`src/rtl/serial_subtractor_pkg.sv`:
```
`default_nettype none
// ============================================================================
// Module      : serial_subtractor_pkg
// Description : Shared FSM state encoding and default operand width.
// Revision    : 1.0 - initial release
// ============================================================================
package serial_subtractor_pkg;

    localparam int c_default_width = 4;

    typedef enum logic [1:0] {
        IDLE  = 2'd0,
        SHIFT = 2'd1,
        DONE  = 2'd2
    } state_t;

endpackage
`default_nettype wire

```
`src/rtl/serial_subtractor_if.sv`:
```
`default_nettype none
// ============================================================================
// Module      : serial_subtractor_if
// Description : Request/result bundle between a requester and the subtractor.
// Revision    : 1.0 - initial release
// ============================================================================
interface serial_subtractor_if
    import serial_subtractor_pkg::*;
#(
    parameter int WIDTH = c_default_width
) ();

    logic             start;
    logic [WIDTH-1:0] a_in;
    logic [WIDTH-1:0] b_in;
    logic             bin;
    logic             busy;
    logic             done;
    logic [WIDTH-1:0] diff;
    logic             bout;

    modport master (
        output start, a_in, b_in, bin,
        input  busy, done, diff, bout
    );

    modport slave (
        input  start, a_in, b_in, bin,
        output busy, done, diff, bout
    );

endinterface
`default_nettype wire

```
`src/rtl/serial_subtractor_full_subtractor.sv`:
```
`default_nettype none
// ============================================================================
// Module      : full_subtractor
// Description : One-bit full-subtractor cell (difference and borrow-out).
// Revision    : 1.0 - initial release
// ============================================================================
module full_subtractor (
    input  wire logic x,
    input  wire logic y,
    input  wire logic bi,
    output logic      d,
    output logic      bo
);

    assign d  = x ^ y ^ bi;
    assign bo = (~x & y) | (~x & bi) | (y & bi);

endmodule
`default_nettype wire

```
`src/rtl/serial_subtractor.sv`:
```
`default_nettype none
// ============================================================================
// Module      : serial_subtractor
// Description : Bit-serial a - b - bin, LSB first, one bit per clock.
// Revision    : 1.0 - initial release
// ============================================================================
module serial_subtractor
    import serial_subtractor_pkg::*;
#(
    parameter int WIDTH = c_default_width
) (
    input  wire logic          clk,
    input  wire logic          rst_n,
    serial_subtractor_if.slave bus
);

    localparam int                 c_cnt_w    = $clog2(WIDTH + 1);
    localparam logic [c_cnt_w-1:0] c_last_bit = c_cnt_w'(WIDTH - 1);
    localparam logic [c_cnt_w-1:0] c_cnt_one  = c_cnt_w'(1);

    state_t             r_state;
    state_t             w_next;
    logic               w_busy;
    logic               w_done;
    logic               w_accept;
    logic               w_last;
    logic [WIDTH-1:0]   r_a;
    logic [WIDTH-1:0]   r_b;
    logic [WIDTH-1:0]   r_diff;
    logic               r_borrow;
    logic               r_bout;
    logic [c_cnt_w-1:0] r_cnt;
    logic               w_d;
    logic               w_bo;

    full_subtractor u_cell (
        .x  (r_a[0]),
        .y  (r_b[0]),
        .bi (r_borrow),
        .d  (w_d),
        .bo (w_bo)
    );

    assign w_last = (r_cnt == c_last_bit);

    always_ff @(posedge clk or negedge rst_n) begin
        if (!rst_n) begin
            r_state <= IDLE;
        end else begin
            r_state <= w_next;
        end
    end

    always_comb begin
        w_next   = r_state;
        w_busy   = 1'b0;
        w_done   = 1'b0;
        w_accept = 1'b0;
        case (r_state)
            IDLE: begin
                if (bus.start) begin
                    w_accept = 1'b1;
                    w_next   = SHIFT;
                end
            end
            SHIFT: begin
                w_busy = 1'b1;
                if (w_last) begin
                    w_next = DONE;
                end
            end
            DONE: begin
                w_busy = 1'b1;
                w_done = 1'b1;
                w_next = IDLE;
            end
            default: w_next = IDLE;
        endcase
    end

    // Difference bits enter at the top of r_a as minuend bits leave the
    // bottom, so after WIDTH shifts r_a holds the full result.
    always_ff @(posedge clk or negedge rst_n) begin
        if (!rst_n) begin
            r_a      <= '0;
            r_b      <= '0;
            r_borrow <= 1'b0;
            r_cnt    <= '0;
            r_diff   <= '0;
            r_bout   <= 1'b0;
        end else if (w_accept) begin
            r_a      <= bus.a_in;
            r_b      <= bus.b_in;
            r_borrow <= bus.bin;
            r_cnt    <= '0;
        end else if (r_state == SHIFT) begin
            r_a      <= {w_d, r_a[WIDTH-1:1]};
            r_b      <= r_b >> 1;
            r_borrow <= w_bo;
            r_cnt    <= r_cnt + c_cnt_one;
            if (w_last) begin
                r_diff <= {w_d, r_a[WIDTH-1:1]};
                r_bout <= w_bo;
            end
        end
    end

    assign bus.busy = w_busy;
    assign bus.done = w_done;
    assign bus.diff = r_diff;
    assign bus.bout = r_bout;

endmodule
`default_nettype wire

```
`src/flat_wrapper.sv`:
```
// flat-port wrapper written by rule: the top's interface ports become plain ports
module serial_subtractor_flat import serial_subtractor_pkg::*;
#(
    parameter int WIDTH = c_default_width
)
  (clk, rst_n, bus_start, bus_a_in, bus_b_in, bus_bin, bus_busy, bus_done, bus_diff, bus_bout);
  serial_subtractor_if #(.WIDTH(WIDTH)) bus_i ();
  input  wire logic clk;
  input  wire logic rst_n;
  input wire logic [$bits(bus_i.start)-1:0] bus_start;
  input wire logic [$bits(bus_i.a_in)-1:0] bus_a_in;
  input wire logic [$bits(bus_i.b_in)-1:0] bus_b_in;
  input wire logic [$bits(bus_i.bin)-1:0] bus_bin;
  output wire logic [$bits(bus_i.busy)-1:0] bus_busy;
  output wire logic [$bits(bus_i.done)-1:0] bus_done;
  output wire logic [$bits(bus_i.diff)-1:0] bus_diff;
  output wire logic [$bits(bus_i.bout)-1:0] bus_bout;
  assign bus_i.start = bus_start;
  assign bus_i.a_in = bus_a_in;
  assign bus_i.b_in = bus_b_in;
  assign bus_i.bin = bus_bin;
  assign bus_busy = bus_i.busy;
  assign bus_done = bus_i.done;
  assign bus_diff = bus_i.diff;
  assign bus_bout = bus_i.bout;
  serial_subtractor #(.WIDTH(WIDTH)) u_core (.clk(clk), .rst_n(rst_n), .bus(bus_i));
endmodule
```
`config.mk`:
```
export PLATFORM = ihp-sg13g2
export DESIGN_NAME = serial_subtractor_flat
export DESIGN_NICKNAME = d
export VERILOG_FILES = /design/src/rtl/serial_subtractor_pkg.sv /design/src/rtl/serial_subtractor_if.sv /design/src/rtl/serial_subtractor_full_subtractor.sv /design/src/rtl/serial_subtractor.sv /design/src/flat_wrapper.sv
export SDC_FILE = /design/constraint.sdc
export NUM_CORES = 1
export LEC_CHECK = 0
export ABC_CLOCK_PERIOD_IN_PS = 2300
export BUFFER_PORTS_ARGS = -buffer_cell sg13g2_buf_2
export CAP_MARGIN = 20
export CORE_AREA = 18 18 81 84
export CTS_BUF_LIST = sg13g2_buf_16
export CTS_CLUSTER_DIAMETER = 120
export DETAILED_ROUTE_END_ITERATION = 7
export DIE_AREA = 0 0 99 102
export GPL_TIMING_DRIVEN = 0
export PLACE_DENSITY_LB_ADDON = 0.3
export SLEW_MARGIN = 10
export SYNTH_ARGS = -nofsm -noshare
export SYNTH_HDL_FRONTEND = slang
export SYNTH_SLANG_ARGS = --single-unit
export TNS_END_PERCENT = 10
```
`constraint.sdc`:
```
create_clock -name clk -period 2.3 [get_ports clk]
set_input_delay 0 -clock clk [delete_from_list [all_inputs] [get_ports clk]]
set_output_delay 0 -clock clk [all_outputs]
set_load 0.01 [all_outputs]
```
`ihp-sg13g2_excerpts/config.mk`:
```
# Some lines of ihp-sg13g2/config.mk
# A value set with ?= is a default, which the design's own settings replace.
export DONT_USE_CELLS += \
sg13g2_lgcp_1 \
sg13g2_sighold \
sg13g2_slgcp_1 \
sg13g2_dfrbp_2
export IO_PLACER_V ?= Metal2
export IO_PLACER_H ?= Metal3
export MIN_ROUTING_LAYER    ?= Metal2
export MAX_ROUTING_LAYER    ?= Metal5
```
`ihp-sg13g2_excerpts/tech.lef`:
```
# Some lines of ihp-sg13g2/lef/sg13g2_tech.lef
LAYER Metal1
  TYPE ROUTING ;
  DIRECTION HORIZONTAL ;
  PITCH 0.42 ;
  WIDTH 0.16 ;
END Metal1
LAYER Metal2
  TYPE ROUTING ;
  DIRECTION VERTICAL ;
  PITCH 0.48 ;
  WIDTH 0.20 ;
END Metal2
LAYER Metal3
  TYPE ROUTING ;
  DIRECTION HORIZONTAL ;
  PITCH 0.42 ;
  WIDTH 0.20 ;
END Metal3
LAYER Metal4
  TYPE ROUTING ;
  DIRECTION VERTICAL ;
  PITCH 0.48 ;
  WIDTH 0.20 ;
END Metal4
LAYER Metal5
  TYPE ROUTING ;
  DIRECTION HORIZONTAL ;
  PITCH 0.42 ;
  WIDTH 0.20 ;
END Metal5
# Some lines of ihp-sg13g2/lef/sg13g2_stdcell.lef
SITE CoreSite
  CLASS CORE ;
  SIZE 0.48 BY 3.78 ;
END CoreSite
```
`ihp-sg13g2_excerpts/setRC.tcl`:
```
# Some lines of ihp-sg13g2/setRC.tcl
# Resistance in kohm and capacitance in pF, per um of wire. Final timing uses extracted values instead.
set_layer_rc -layer Metal2 -resistance 2.53519E-03 -capacitance 1.69121E-04
set_layer_rc -layer Metal3 -resistance 1.54329E-03 -capacitance 1.82832E-04
set_layer_rc -layer Metal4 -resistance 6.31424E-04 -capacitance 1.66454E-04
set_layer_rc -layer Metal5 -resistance 6.84051E-04 -capacitance 8.57431E-05
set_wire_rc -signal -resistance 2.07259E-03 -capacitance 1.73072E-04
set_wire_rc -clock -resistance 2.48603E-03 -capacitance 1.44812E-04
```
`ihp-sg13g2_excerpts/cells.lib`:
```
/* Parts of the Liberty data used for synthesis and timing (excerpt, values as in the source).
   Cells: for some kinds of gate, the type with the most instances after synthesis of the first run.
   It also covers part of the worst setup path after layout of the first run. Some of that path's
   arcs have their delay table, with only the index points near the path's slews and loads. Where
   several tables fit an arc's edges, the slowest sets its delay; tables that set no delay on this
   path are left out. The other tables are samples, cut to their first index points. Other cells,
   attributes and tables are omitted. */
/* ihp-sg13g2/lib/sg13g2_stdcell_typ_1p20V_25C.lib */
library (sg13g2_stdcell_typ_1p20V_25C) {
  delay_model : table_lookup;
  capacitive_load_unit (1,pf);
  leakage_power_unit : "1pW";
  time_unit : "1ns";
  voltage_unit : "1V";
  nom_temperature : 25;
  nom_voltage : 1.2;
  operating_conditions (sg13g2_stdcell_typ_1p20V_25C) {
    process : 1;
    temperature : 25;
    voltage : 1.2;
  }
  lu_table_template (TIMING_DELAY_7x7ds1) {
    variable_1 : input_net_transition;
    variable_2 : total_output_net_capacitance;
  }
  power_lut_template (passive_POWER_7x1ds1) {
    variable_1 : input_transition_time;
  }
  cell (sg13g2_a22oi_1) {
    area : 10.8486;
    cell_leakage_power : 138.865;
    pin (Y) {
      direction : "output";
      function : "!((A1*A2)+(B1*B2))";
      max_capacitance : 0.3;
      timing () {
        related_pin : "A1";
        timing_sense : negative_unate;
        timing_type : combinational;
        when : "(A2 * B1)";
        cell_fall (TIMING_DELAY_7x7ds1) {
          index_1 ("0.0966, 0.174");
          index_2 ("0.001, 0.0234");
          values ( \
            "0.0760862, 0.181709", \
            "0.0964667, 0.219119" \
          );
        }
      }
    }
    pin (A1) {
      direction : "input";
      capacitance : 0.00310361;
      rise_capacitance : 0.00308057;
      fall_capacitance : 0.00312665;
    }
    pin (A2) {
      direction : "input";
      capacitance : 0.00309569;
      rise_capacitance : 0.00314706;
      fall_capacitance : 0.00304433;
    }
    pin (B1) {
      direction : "input";
      capacitance : 0.00303787;
      rise_capacitance : 0.00317505;
      fall_capacitance : 0.0029007;
    }
    pin (B2) {
      direction : "input";
      capacitance : 0.00301539;
      rise_capacitance : 0.00307879;
      fall_capacitance : 0.002952;
    }
  }
  cell (sg13g2_buf_1) {
    area : 7.2576;
    pin (X) {
      direction : "output";
      function : "A";
      max_capacitance : 0.3;
      timing () {
        related_pin : "A";
        timing_sense : positive_unate;
        timing_type : combinational;
        cell_rise (TIMING_DELAY_7x7ds1) {
          index_1 ("0.0186, 0.0966, 0.174");
          index_2 ("0.001, 0.0234, 0.039, 0.0648, 0.108");
          values ( \
            "0.0497009, 0.115315, 0.158891, 0.230819, 0.350969", \
            "0.0829743, 0.149228, 0.192875, 0.26469, 0.385024", \
            "0.103788, 0.170779, 0.214343, 0.286279, 0.406452" \
          );
        }
      }
    }
    pin (A) {
      direction : "input";
      capacitance : 0.00226339;
      rise_capacitance : 0.00229273;
      fall_capacitance : 0.00223405;
    }
  }
  cell (sg13g2_buf_2) {
    area : 9.072;
    pin (X) {
      direction : "output";
      function : "A";
      max_capacitance : 0.6;
      timing () {
        related_pin : "A";
        timing_sense : positive_unate;
        timing_type : combinational;
        cell_rise (TIMING_DELAY_7x7ds1) {
          index_1 ("0.0186, 0.0966, 0.174");
          index_2 ("0.001, 0.0468");
          values ( \
            "0.0560683, 0.126202", \
            "0.0935084, 0.164723", \
            "0.117733, 0.190429" \
          );
        }
      }
    }
    pin (A) {
      direction : "input";
      capacitance : 0.00261926;
      rise_capacitance : 0.002663;
      fall_capacitance : 0.00257552;
    }
  }
  cell (sg13g2_dfrbpq_1) {
    area : 48.9888;
    cell_leakage_power : 510.516;
    pin (Q) {
      direction : "output";
      function : "IQ";
      max_capacitance : 0.3;
      timing () {
        related_pin : "CLK";
        timing_sense : non_unate;
        timing_type : rising_edge;
        cell_rise (TIMING_DELAY_7x7ds1) {
          index_1 ("0.0186, 0.0966");
          index_2 ("0.001, 0.0234");
          values ( \
            "0.156312, 0.221556", \
            "0.193883, 0.259702" \
          );
        }
      }
    }
    pin (CLK) {
      direction : "input";
      capacitance : 0.00276968;
      rise_capacitance : 0.00296935;
      fall_capacitance : 0.00253673;
      internal_power () {
        rise_power (passive_POWER_7x1ds1) {
          index_1 ("0.0186, 0.0966, 0.174");
          values ( \
            "0.0110468, 0.0106605, 0.0106869" \
          );
        }
      }
    }
    pin (D) {
      direction : "input";
      capacitance : 0.00141962;
      rise_capacitance : 0.00140953;
      fall_capacitance : 0.00142972;
    }
    pin (RESET_B) {
      direction : "input";
      capacitance : 0.00508666;
      rise_capacitance : 0.00509659;
      fall_capacitance : 0.00507838;
    }
    ff (IQ,IQN) {
      clear : "RESET_B'";
      clocked_on : "CLK";
      next_state : "D";
    }
  }
  cell (sg13g2_o21ai_1) {
    area : 9.072;
    cell_leakage_power : 126.64;
    pin (Y) {
      direction : "output";
      function : "!((A1+A2)*B1)";
      max_capacitance : 0.3;
      timing () {
        related_pin : "B1";
        timing_sense : negative_unate;
        timing_type : combinational;
        when : "(!A1 * A2)";
        cell_rise (TIMING_DELAY_7x7ds1) {
          index_1 ("0.0186, 0.0966");
          index_2 ("0.001, 0.0234, 0.039");
          values ( \
            "0.0262113, 0.103863, 0.156151", \
            "0.049992, 0.147256, 0.200681" \
          );
        }
      }
    }
    pin (A1) {
      direction : "input";
      capacitance : 0.00337155;
      rise_capacitance : 0.00346418;
      fall_capacitance : 0.00327892;
    }
    pin (A2) {
      direction : "input";
      capacitance : 0.0033406;
      rise_capacitance : 0.00352754;
      fall_capacitance : 0.00315366;
    }
    pin (B1) {
      direction : "input";
      capacitance : 0.00320963;
      rise_capacitance : 0.00329962;
      fall_capacitance : 0.00311964;
    }
  }
}
```
---- Word level (Yosys, flattened, before mapping) ----
Index checks and enable logic that the tools add are counted.
storage, ports and cells
  bits in registers ....................... 19
  bits in latches ......................... 0
  memory bits (writable) .................. 0
  memory bits (read-only) ................. 0
  memories kept ........................... 0
cells by class
  add/sub/neg operators ................... 1
  multipliers ............................. 0
  div/mod/pow operators ................... 0
  order comparisons ....................... 0
  equality and inequality tests ........... 5
  shifts and indexed selects .............. 0
  mux-type cells .......................... 15
  bitwise operators ....................... 9
  reductions and logical operators ........ 5
operators with widths
  operator             number
  $mux 4               4
  $mux 1               6
  $mux 3               2
  $mux 2               2
  $pmux 2 s2           1
  $add 3x1->3 const B  1
  $and 1x1->1          3
  $eq 3x2->1 const B   1
  $reduce_and 3->1     1
  $eq 2x1->1 const B   1
  $eq 2x2->1 const B   1
  $logic_not 2->1      1
  $ne 2x1->1 const B   1
  $ne 2x2->1 const B   1
  $not 1->1            2
  $or 1x1->1           2
  $reduce_and 2->1     1
  $reduce_bool 2->1    1
  $reduce_or 2->1      1
  $xor 1x1->1          2

---- Logic depth before layout (Yosys ltp) ----
Gate-level depths: netlist of the first run.
  depth in word-level cells ............... 6
  mapped depth ............................ 4
  depth with buffers taken out ............ 4

---- Cells and area by module ----
A second synthesis of the first run with hierarchy kept.
unflattened totals
  cell total of the unflattened synthesis .. 83
  area total of the unflattened synthesis .. 1619.6 µm²
modules (own cells, without submodules)
  module             instances  cells an instance  area each (µm²)  seq. area each (µm²)
  serial_subtractor  1          78                 1559.7           930.8
  full_subtractor    1          5                  59.9             0.0

---- Least setup slack after synthesis of the first run ----
Ideal clock, no wire load.
  kind .................................... register to register
  from .................................... reg u_core.r_cnt[0]
  to ...................................... reg u_core.r_diff[0] (netlist: u_core.bus.diff[0])
  library setup time ...................... 0.122 ns
  arrival ................................. 0.687 ns
  required time ........................... 2.178 ns
  setup slack ............................. 1.491 ns
  cell stages (with the launch flop) ...... 5
  clock period less this slack ............ 0.809 ns
  path through ............................ dfrbpq_1 > nand3b_1 > or2_2 > inv_4 > mux2_1
on the way
  longest elaborated chain between the ends .. 2
ends and longest elaborated chain
  what                        line                      text
  start: declaration          serial_subtractor.sv:32   logic [c_cnt_w-1:0] r_cnt;
  start signal: assignment    serial_subtractor.sv:100  r_cnt <= r_cnt + c_cnt_one;
  $eq 3x2->1                  serial_subtractor.sv:44   assign w_last = (r_cnt == c_last_bit);
  $reduce_and 3->1 (no line)  -
  end signal: assignment      serial_subtractor.sv:102  r_diff <= {w_d, r_a[WIDTH-1:1]};
  end: declaration            serial_subtractor.sv:29   logic [WIDTH-1:0] r_diff;
Every way passes these cells.
A chain may end at the register's enable or synchronous reset.

---- Worst setup path in the final report of the first run ----
  from .................................... reg u_core.r_state[1]
  to ...................................... reg u_core.r_a[1]
on the way
  longest elaborated chain between the ends .. 3
ends and longest elaborated chain
  what                                         line                     text
  start: declaration                           serial_subtractor.sv:21  state_t r_state;
  start signal: assignment                     serial_subtractor.sv:50  r_state <= w_next;
  $logic_not 2->1                              serial_subtractor.sv:59  case (r_state)
  $mux 1                                       serial_subtractor.sv:59
  $mux 4 or $reduce_bool 2->1 (tied branches)  -
  end signal: assignment                       serial_subtractor.sv:92  r_a <= bus.a_in;
  end signal: assignment                       serial_subtractor.sv:97  r_a <= {w_d, r_a[WIDTH-1:1]};
  end: declaration                             serial_subtractor.sv:27  logic [WIDTH-1:0] r_a;
Several ways; a longest one is shown, not always the timed one.

---- The excerpt's cells in the synthesized netlist of the first run ----
cells by type
  library cell      number  total area (µm²)
  dfrbpq_1          19      930.8
  o21ai_1           18      163.3
  a22oi_1           9       97.6
  buf_2             3       27.2
  other types (16)  41      437.3
  total             90      1656.2

---- Slew, load and delay along the final worst setup path of the first run ----
With extracted wires. A load is pins plus wire; the timer also models wire resistance, so a delay can differ from the table's value at that load.
launch
  kind .................................... register to register
  clock arrival at the launching flip-flop .. 0.1301 ns
arc by arc
  library cell  arc     edges       input wire delay (ns)  slew at the input (ns)  fanout  load capacitance (pF)  cell delay (ns)
  dfrbpq_1      CLK->Q  rise->rise  0.0000                 0.0193                  4       0.0230                 0.2205
  buf_2         A->X    rise->rise  0.0004                 0.0999                  3       0.0133                 0.1136
  buf_1         A->X    rise->rise  0.0000                 0.0403                  8       0.0334                 0.1524
  buf_2         A->X    rise->rise  0.0006                 0.1417                  3       0.0142                 0.1284
  buf_1         A->X    rise->rise  0.0001                 0.0437                  8       0.0406                 0.1742
  a22oi_1       A1->Y   rise->fall  0.0003                 0.1706                  1       0.0052                 0.1183
  o21ai_1       B1->Y   fall->rise  0.0000                 0.0839                  1       0.0022                 0.0513
at the end point
  arrival ................................. 1.0903 ns
  required time ........................... 2.3018 ns
  setup slack ............................. 1.2115 ns

==> results of run 1 <==
## routing by layer
metal,part of all wire (%),vias up,global-route usage (%)
Metal1,-,398,-
Metal2,54,338,12.32
Metal3,43,22,7.061
Metal4,2.1,0,0
Metal5,0,-,0
## metrics by stage
| stage | instance area [um2] | util [%] | std cells | total power, uW | hold WS (ns) |
|---|---|---|---|---|---|
| after CTS | 2096 | 52.26 | 120 | 1550 | 0.04473 |
| after floorplan | 1657 | - | 90 | 989.3 | 0.09701 |
| final | 2096 | 52.26 | 120 | 1537 | 0.05049 |
| after detailed placement | 1863 | 46.47 | 114 | 1120 | 0.1779 |
| after global placement | 1820 | 45.38 | 108 | 1097 | 0.1862 |
| after global routing | 2096 | 52.26 | 120 | 1617 | 0.06559 |
## critical path, cell delays in order (launching register included)
cell      delay, ns
dfrbpq_1       0.22
buf_2          0.11
buf_1          0.15
buf_2          0.13
buf_1          0.17
a22oi_1        0.12
o21ai_1        0.05
## path summary, 6_finish.rpt
check | end | from | cells past startpoint
worst max-delay path | u_core.r_a[1] | u_core.r_state[1] | 6
worst min-delay path | u_core.r_b[3] | bus_b_in[3] | 3
worst max register to register | u_core.r_a[1] | u_core.r_state[1] | 6
worst min register to register | u_core.r_b[1] | u_core.r_b[1] | 2
max in group asynchronous | u_core.r_b[0] | rst_n | 3
min in group asynchronous | u_core.r_borrow | rst_n | 2
## Yosys cell counts (all sizes together)
master | n | area [um2]
nand2 | 2 | 14.52
a21o | 1 | 12.70
dfrbpq | 19 | 930.8
a221oi | 2 | 29.03
xnor2 | 1 | 14.52
mux2 | 6 | 108.9
a21oi | 2 | 18.14
nand3b | 1 | 12.70
buf | 3 | 27.22
nor2 | 4 | 29.03
nor4 | 1 | 10.89
nand2b | 4 | 36.29
a22oi | 9 | 97.64
xor2 | 1 | 14.52
nor2b | 7 | 63.50
o21ai | 18 | 163.3
or2 | 4 | 39.92
inv | 5 | 32.66
## power by group through the flow
stage	registers, uW	clock network, uW	logic (uW)
5_1_grt	750	442	426
4_1_cts	734	429	387
3_3_place_gp	730	0	366
6_report	732	423	382
2_1_floorplan	723	0	266
3_5_place_dp	736	0	383
## flip-flops by register name, indices dropped and copies added (netlist names)
name             flops
u_core.r_cnt         3
u_core.r_a           4
u_core.r_state       2
u_core.r_b           4
u_core.bus.bout      1
u_core.bus.diff      4
u_core.r_borrow      1
## final cells by class
class	instances	area (um2)	share of cell area, %
Sequential cell	19	930.8	44.42
Inverter	5	32.66	1.558
Multi-Input combinational cell	63	665.9	31.77
Clock buffer	5	226.8	10.82
Clock inverter	1	5.443	0.2597
Timing Repair Buffer	24	206.8	9.870
Buffer	3	27.22	1.299
## cell families after synthesis
family | count (synthesis)
multiplexers | 6
AO/OA/AOI/OAI | 32
flip-flops | 19
XOR/XNOR | 2
AND/OR/NAND/NOR | 23
buffers and inverters | 8
==> results.toml, run 1 <==
[status]
status = "finished, final reports clean"

[logic_synthesis]
syn_area_mm2 = 0.001657
syn_area_per_cell_um2 = 18.41
synth_warnings = 1
synth-seq-cells = 19
synth-seq-area-share_pct = 56.20
synth-simple-area-share_pct = 12.49
synth_fp_nets = 102
synth_mux_area_share_pct = 6.573
yosysUniqueCellTypes = 20
synth_compound_area_share_pct = 19.37
synth_cells = 90
synth_comb_area_leader = "compound AO/OA/AOI/OAI gates"
synth_xor_area_share_pct = 1.753

[final_layout]
final_cell_mix = "buf_2, dfrbpq_1, o21ai_1"
fillCellCount = 224
syn2layout_area_growth_pct = 26.51
final_nets = 133
final_common_cell = "buf_2"
n_antenna_cell = 0
drive_above_1_share_pct = 24.17

[detailed_routing]
vias = 758
drt_wl_total_um = 3130
vias_per_cell = 6.317
first_pass_iters = 4
wire_per_inst_um = 26.08
drc = 0
ant_nets = 0
drtIter0Drc = 94
route.metal3.wl_um = 1359
dr_wl_metal4_um = 66
wl_metal2_um = 1703

[floorplanning]
design.core.area_mm2 = 0.004010
die_h_um = 102
taps = 0
die_width_um = 99
die-area_mm2 = 0.01010
io_pins = 19
initial_core_util_pct = 41.31
rows = 17

[clock_tree]
holdBufCountCts = 0
cts_tree = "done"
cts-root-buf = "buf_16"
htreeDepth = 2
path_clk_slew_ns = 0.02
postCtsSetupRepairBufs = 0
clockBufferDepth = 2
cts.sinks = 19
cts-buffers-inserted = 5
insertion_delay_ns = 0.13
ctsResizeCount = 0

[global_route]
grtUsageTotal_pct = 4.714
grt_max_degree = 9
grt_pass1_vias = 777
antenna_found_initial = 0
grt_pass1_wl_um = 5061
gr-total-overflow = 0

[power]
clkPwrFrac_pct = 27.5
p_switching_uw = 364.6
pwr-share-comb_pct = 24.9
max-vdd-ir-drop_mv = 4.901
p_leak_uw = 0.1343
p_sw_share_pct = 23.71
p_int_uw = 1173
powerDensity_mw_per_mm2 = 733.6
sequentialPowerShare_pct = 47.6

[timing]
fmax_mhz = 918.7
drv_fanout = 0
relSlewSlack_pct = 87.78
tightest_slew_ns = 0.3063
slew_viol_final = 0
setup_ws_ns = 1.212
fin_tns_setup_ns = 0
setup_viol = 0
rsz0062_at_grt = "no"
fin_skew_ns = 0.002604
period_needed_ns = 1.088
post-route-period-util_pct = 47.33
hold_viol = 0

[critical_path]
cp-start-kind = "register"
crit_required_ns = 2.30
crit_type = "register to register"
crit_path_end_kind = "register"
regToRegSetupSlack_ns = 1.21
critPathMaxFanout = 8
critical_path_arrival_ns = 1.09

[worst_hold_path]
min_path_type = "input port to register"

[placement]
place.gp.congestion = 0.4922
place_ws_ns = 1.230
io_buffers = 18
dpl.hpwl_um = 2379

[job]
drv_cap = 0
Note: power is estimated with default switching activity, not from simulation.
==> run 2, diff against run 1 <==
--- a/config.mk
+++ b/config.mk
@@ -5,7 +5,8 @@
 export SDC_FILE = /design/constraint.sdc
 export NUM_CORES = 1
 export LEC_CHECK = 0
-export ABC_CLOCK_PERIOD_IN_PS = 2300
+export ABC_AREA = 1
+export ABC_CLOCK_PERIOD_IN_PS = 900
 export BUFFER_PORTS_ARGS = -buffer_cell sg13g2_buf_2
 export CAP_MARGIN = 20
 export CORE_AREA = 18 18 81 84
==> constraint.sdc (replaced) <==
create_clock -name clk -period 0.9 [get_ports clk]
set_input_delay 0 -clock clk [delete_from_list [all_inputs] [get_ports clk]]
set_output_delay 0 -clock clk [all_outputs]
set_load 0.01 [all_outputs]
==> run 2 against run 1 <==
  * Count of clock-buffer cells in the layout unchanged
  * Largest power group unchanged
  * Clock skew fell by 0.0022 ns
  * Highest routed layer unchanged
  * Sequential share of layout area shrank 0.17 points
  * Critical path depth fell by 1
  * Critical path type unchanged
  * Non-clock buffer count increased by 3
  * Wire length shrank 6.9%
==> results.toml, run 2 <==
[status]
status = "finished, final reports clean"

[logic_synthesis]
synth_warnings = 1
syn_area_per_cell_um2 = 16.90
synth-seq-area-share_pct = 59.24
yosysMostFrequentCell = "dfrbpq_1"
synth_fp_nets = 105
synth-main-ff-cell = "dfrbpq_1"
ys_top_cells_by_area = "dfrbpq_1, nand2_1, o21ai_1"
yosysUniqueCellTypes = 21
synth_cells = 93
yosysTopAreaCell = "dfrbpq_1"
syn_area_mm2 = 0.001571
synth-seq-cells = 19
yosysTopAreaCellShare_pct = 59.24
yosys-top-cells-count = "dfrbpq_1, nand2_1, inv_1, o21ai_1, nor2_1"

[global_route]
gr-total-overflow = 0
grt_pass1_vias = 796
grt_use_metal3_pct = 7.432
grt_max_degree = 9
use_metal4_pct = 0
gr-usage-metal2_pct = 11.89
busiest_layer = "Metal2"
grtUsageTotal_pct = 4.725
grt_pass1_wl_um = 4953
antenna_found_initial = 0

[final_layout]
final_nets = 141
syn2layout_area_growth_pct = 34.41
multi_input_area_um2 = 558.8
fillCellCount = 239
drive_above_1_share_pct = 31.25
final_common_cell = "buf_2"
final-seq-area_um2 = 934.4
final_cell_mix = "buf_2, dfrbpq_1, nand2_1"
final_util_pct = 52.67
n_antenna_cell = 0
fin_cells = 128
fin_area_mm2 = 0.002112

[power]
sequentialPowerShare_pct = 45.4
powerDensity_mw_per_mm2 = 1938
max-vdd-ir-drop_mv = 15.96
finalPower_uw = 4092
p_int_uw = 3063
p_switching_uw = 1029
p_sw_share_pct = 25.15
clkPwrFrac_pct = 26.3
pwr-share-comb_pct = 28.3
p_leak_uw = 0.1328

[clock_tree]
htreeDepth = 2
cts_tree = "done"
cts-root-buf = "buf_16"
path_clk_slew_ns = 0.02
holdBufCountCts = 0
cts-buffers-inserted = 5
clockBufferDepth = 2
insertion_delay_ns = 0.13
cts.sinks = 19

[floorplanning]
io_pins = 19
die_width_um = 99
rows = 17
initial_core_util_pct = 39.19
die_h_um = 102
taps = 0
design.core.area_mm2 = 0.004010
die-area_mm2 = 0.01010

[timing]
post-route-period-util_pct = 95.61
fmax_mhz = 1162
setup_ws_ns = 0.03955
relSlewSlack_pct = 89.98
fin_skew_ns = 0.0004465
hold_viol = 0
drv_fanout = 0
tightest_slew_ns = 0.2511
slew_viol_final = 0
rsz0062_at_grt = "yes"
setup_viol = 0
period_needed_ns = 0.8605

[worst_hold_path]
min_path_type = "input port to register"

[critical_path]
cp-start-kind = "register"
critPathMaxFanout = 5
crit_required_ns = 0.91
crit_path_end_kind = "register"
crit_type = "register to register"
critical_path_arrival_ns = 0.87

[placement]
place_inst = 117
io_buffers = 18
dpl.hpwl_um = 2190
placed_cell_area_mm2 = 0.001778
place_ws_ns = -0.2508
place.gp.congestion = 0.4725

[job]
drv_cap = 0

[detailed_routing]
drtIter0Drc = 55
wire_per_inst_um = 22.77
ant_nets = 0
first_pass_iters = 4
vias = 703
vias_per_cell = 5.492
drt_wl_total_um = 2915
drc = 0
run 2: area by class of cell:
class,instances,area share (%)
Buffer,1,0.4296
Clock buffer,5,10.74
Clock inverter,1,0.2577
Inverter,15,4.038
Multi-Input combinational cell,58,26.46
Sequential cell,19,44.24
Timing Repair Buffer,29,13.83
run 2: kinds of logic after synthesis:
kind of cell | Yosys count | share of synthesized area, %
xor gates and xnor gates | 2 | 1.848
and+or+nand+nor | 33 | 16.98
muxes | 3 | 3.465
DFF | 19 | 59.24
buffers and inverters | 16 | 5.890
AOI/OAI and AO/OA | 20 | 12.58
run 2: repair_timing:
action	in CTS	in global routing
setup endpoints to repair	13	11
setup buffers	3	2
cloned	0	0
gates resized for setup	9	5
pin swaps	2	4
run 2: worst paths after layout:
kind / end / depth (start not counted) / startpoint / slack [ns]
worst max register to register: u_core.bus.diff[2] / 5 / u_core.r_cnt[0] / 0.04
max in group asynchronous: u_core.r_b[2] / 3 / rst_n / 0.37
min in group asynchronous: u_core.r_state[1] / 2 / rst_n / 0.21
worst min register to register: u_core.r_cnt[1] / 2 / u_core.r_cnt[1] / 0.28
worst max-delay path: u_core.bus.diff[2] / 5 / u_core.r_cnt[0] / 0.04
worst min-delay path: u_core.r_b[3] / 3 / bus_b_in[3] / 0.05
run 2: through the flow:
stage	hold slack, ns	setup TNS, ns
floorplan	0.09701	0
finish	0.04672	0
global route	0.04263	-0.08246
CTS	0.04155	0
detailed placement	0.1839	-2.458
global placement	0.1831	-1.453
run 2: worst max-delay path: stages (launching register included):
cell	delay, ns
dfrbpq_1	0.21
nand2_1	0.08
nor2_1	0.12
nand2_2	0.09
buf_4	0.10
mux2_1	0.14
run 2: power by group through the flow:
stage	Combinational (uW)	Sequential (uW)	Clock [uW]
floorplan	640	1840	0
global placement	930	1840	0
detailed placement	986	1860	0
CTS	1100	1850	1090
global route	1310	1890	1130
finish	1160	1860	1080
run 2: per-layer routing:
| layer | routed length (um) | share of wire (%) | vias to the layer above |
|---|---|---|---|
| Metal3 | 1255 | 43 | 4 |
| Metal2 | 1633 | 56 | 309 |
| Metal5 | 0 | 0 | - |
| Metal4 | 26 | 0.89 | 0 |
| Metal1 | - | - | 390 |
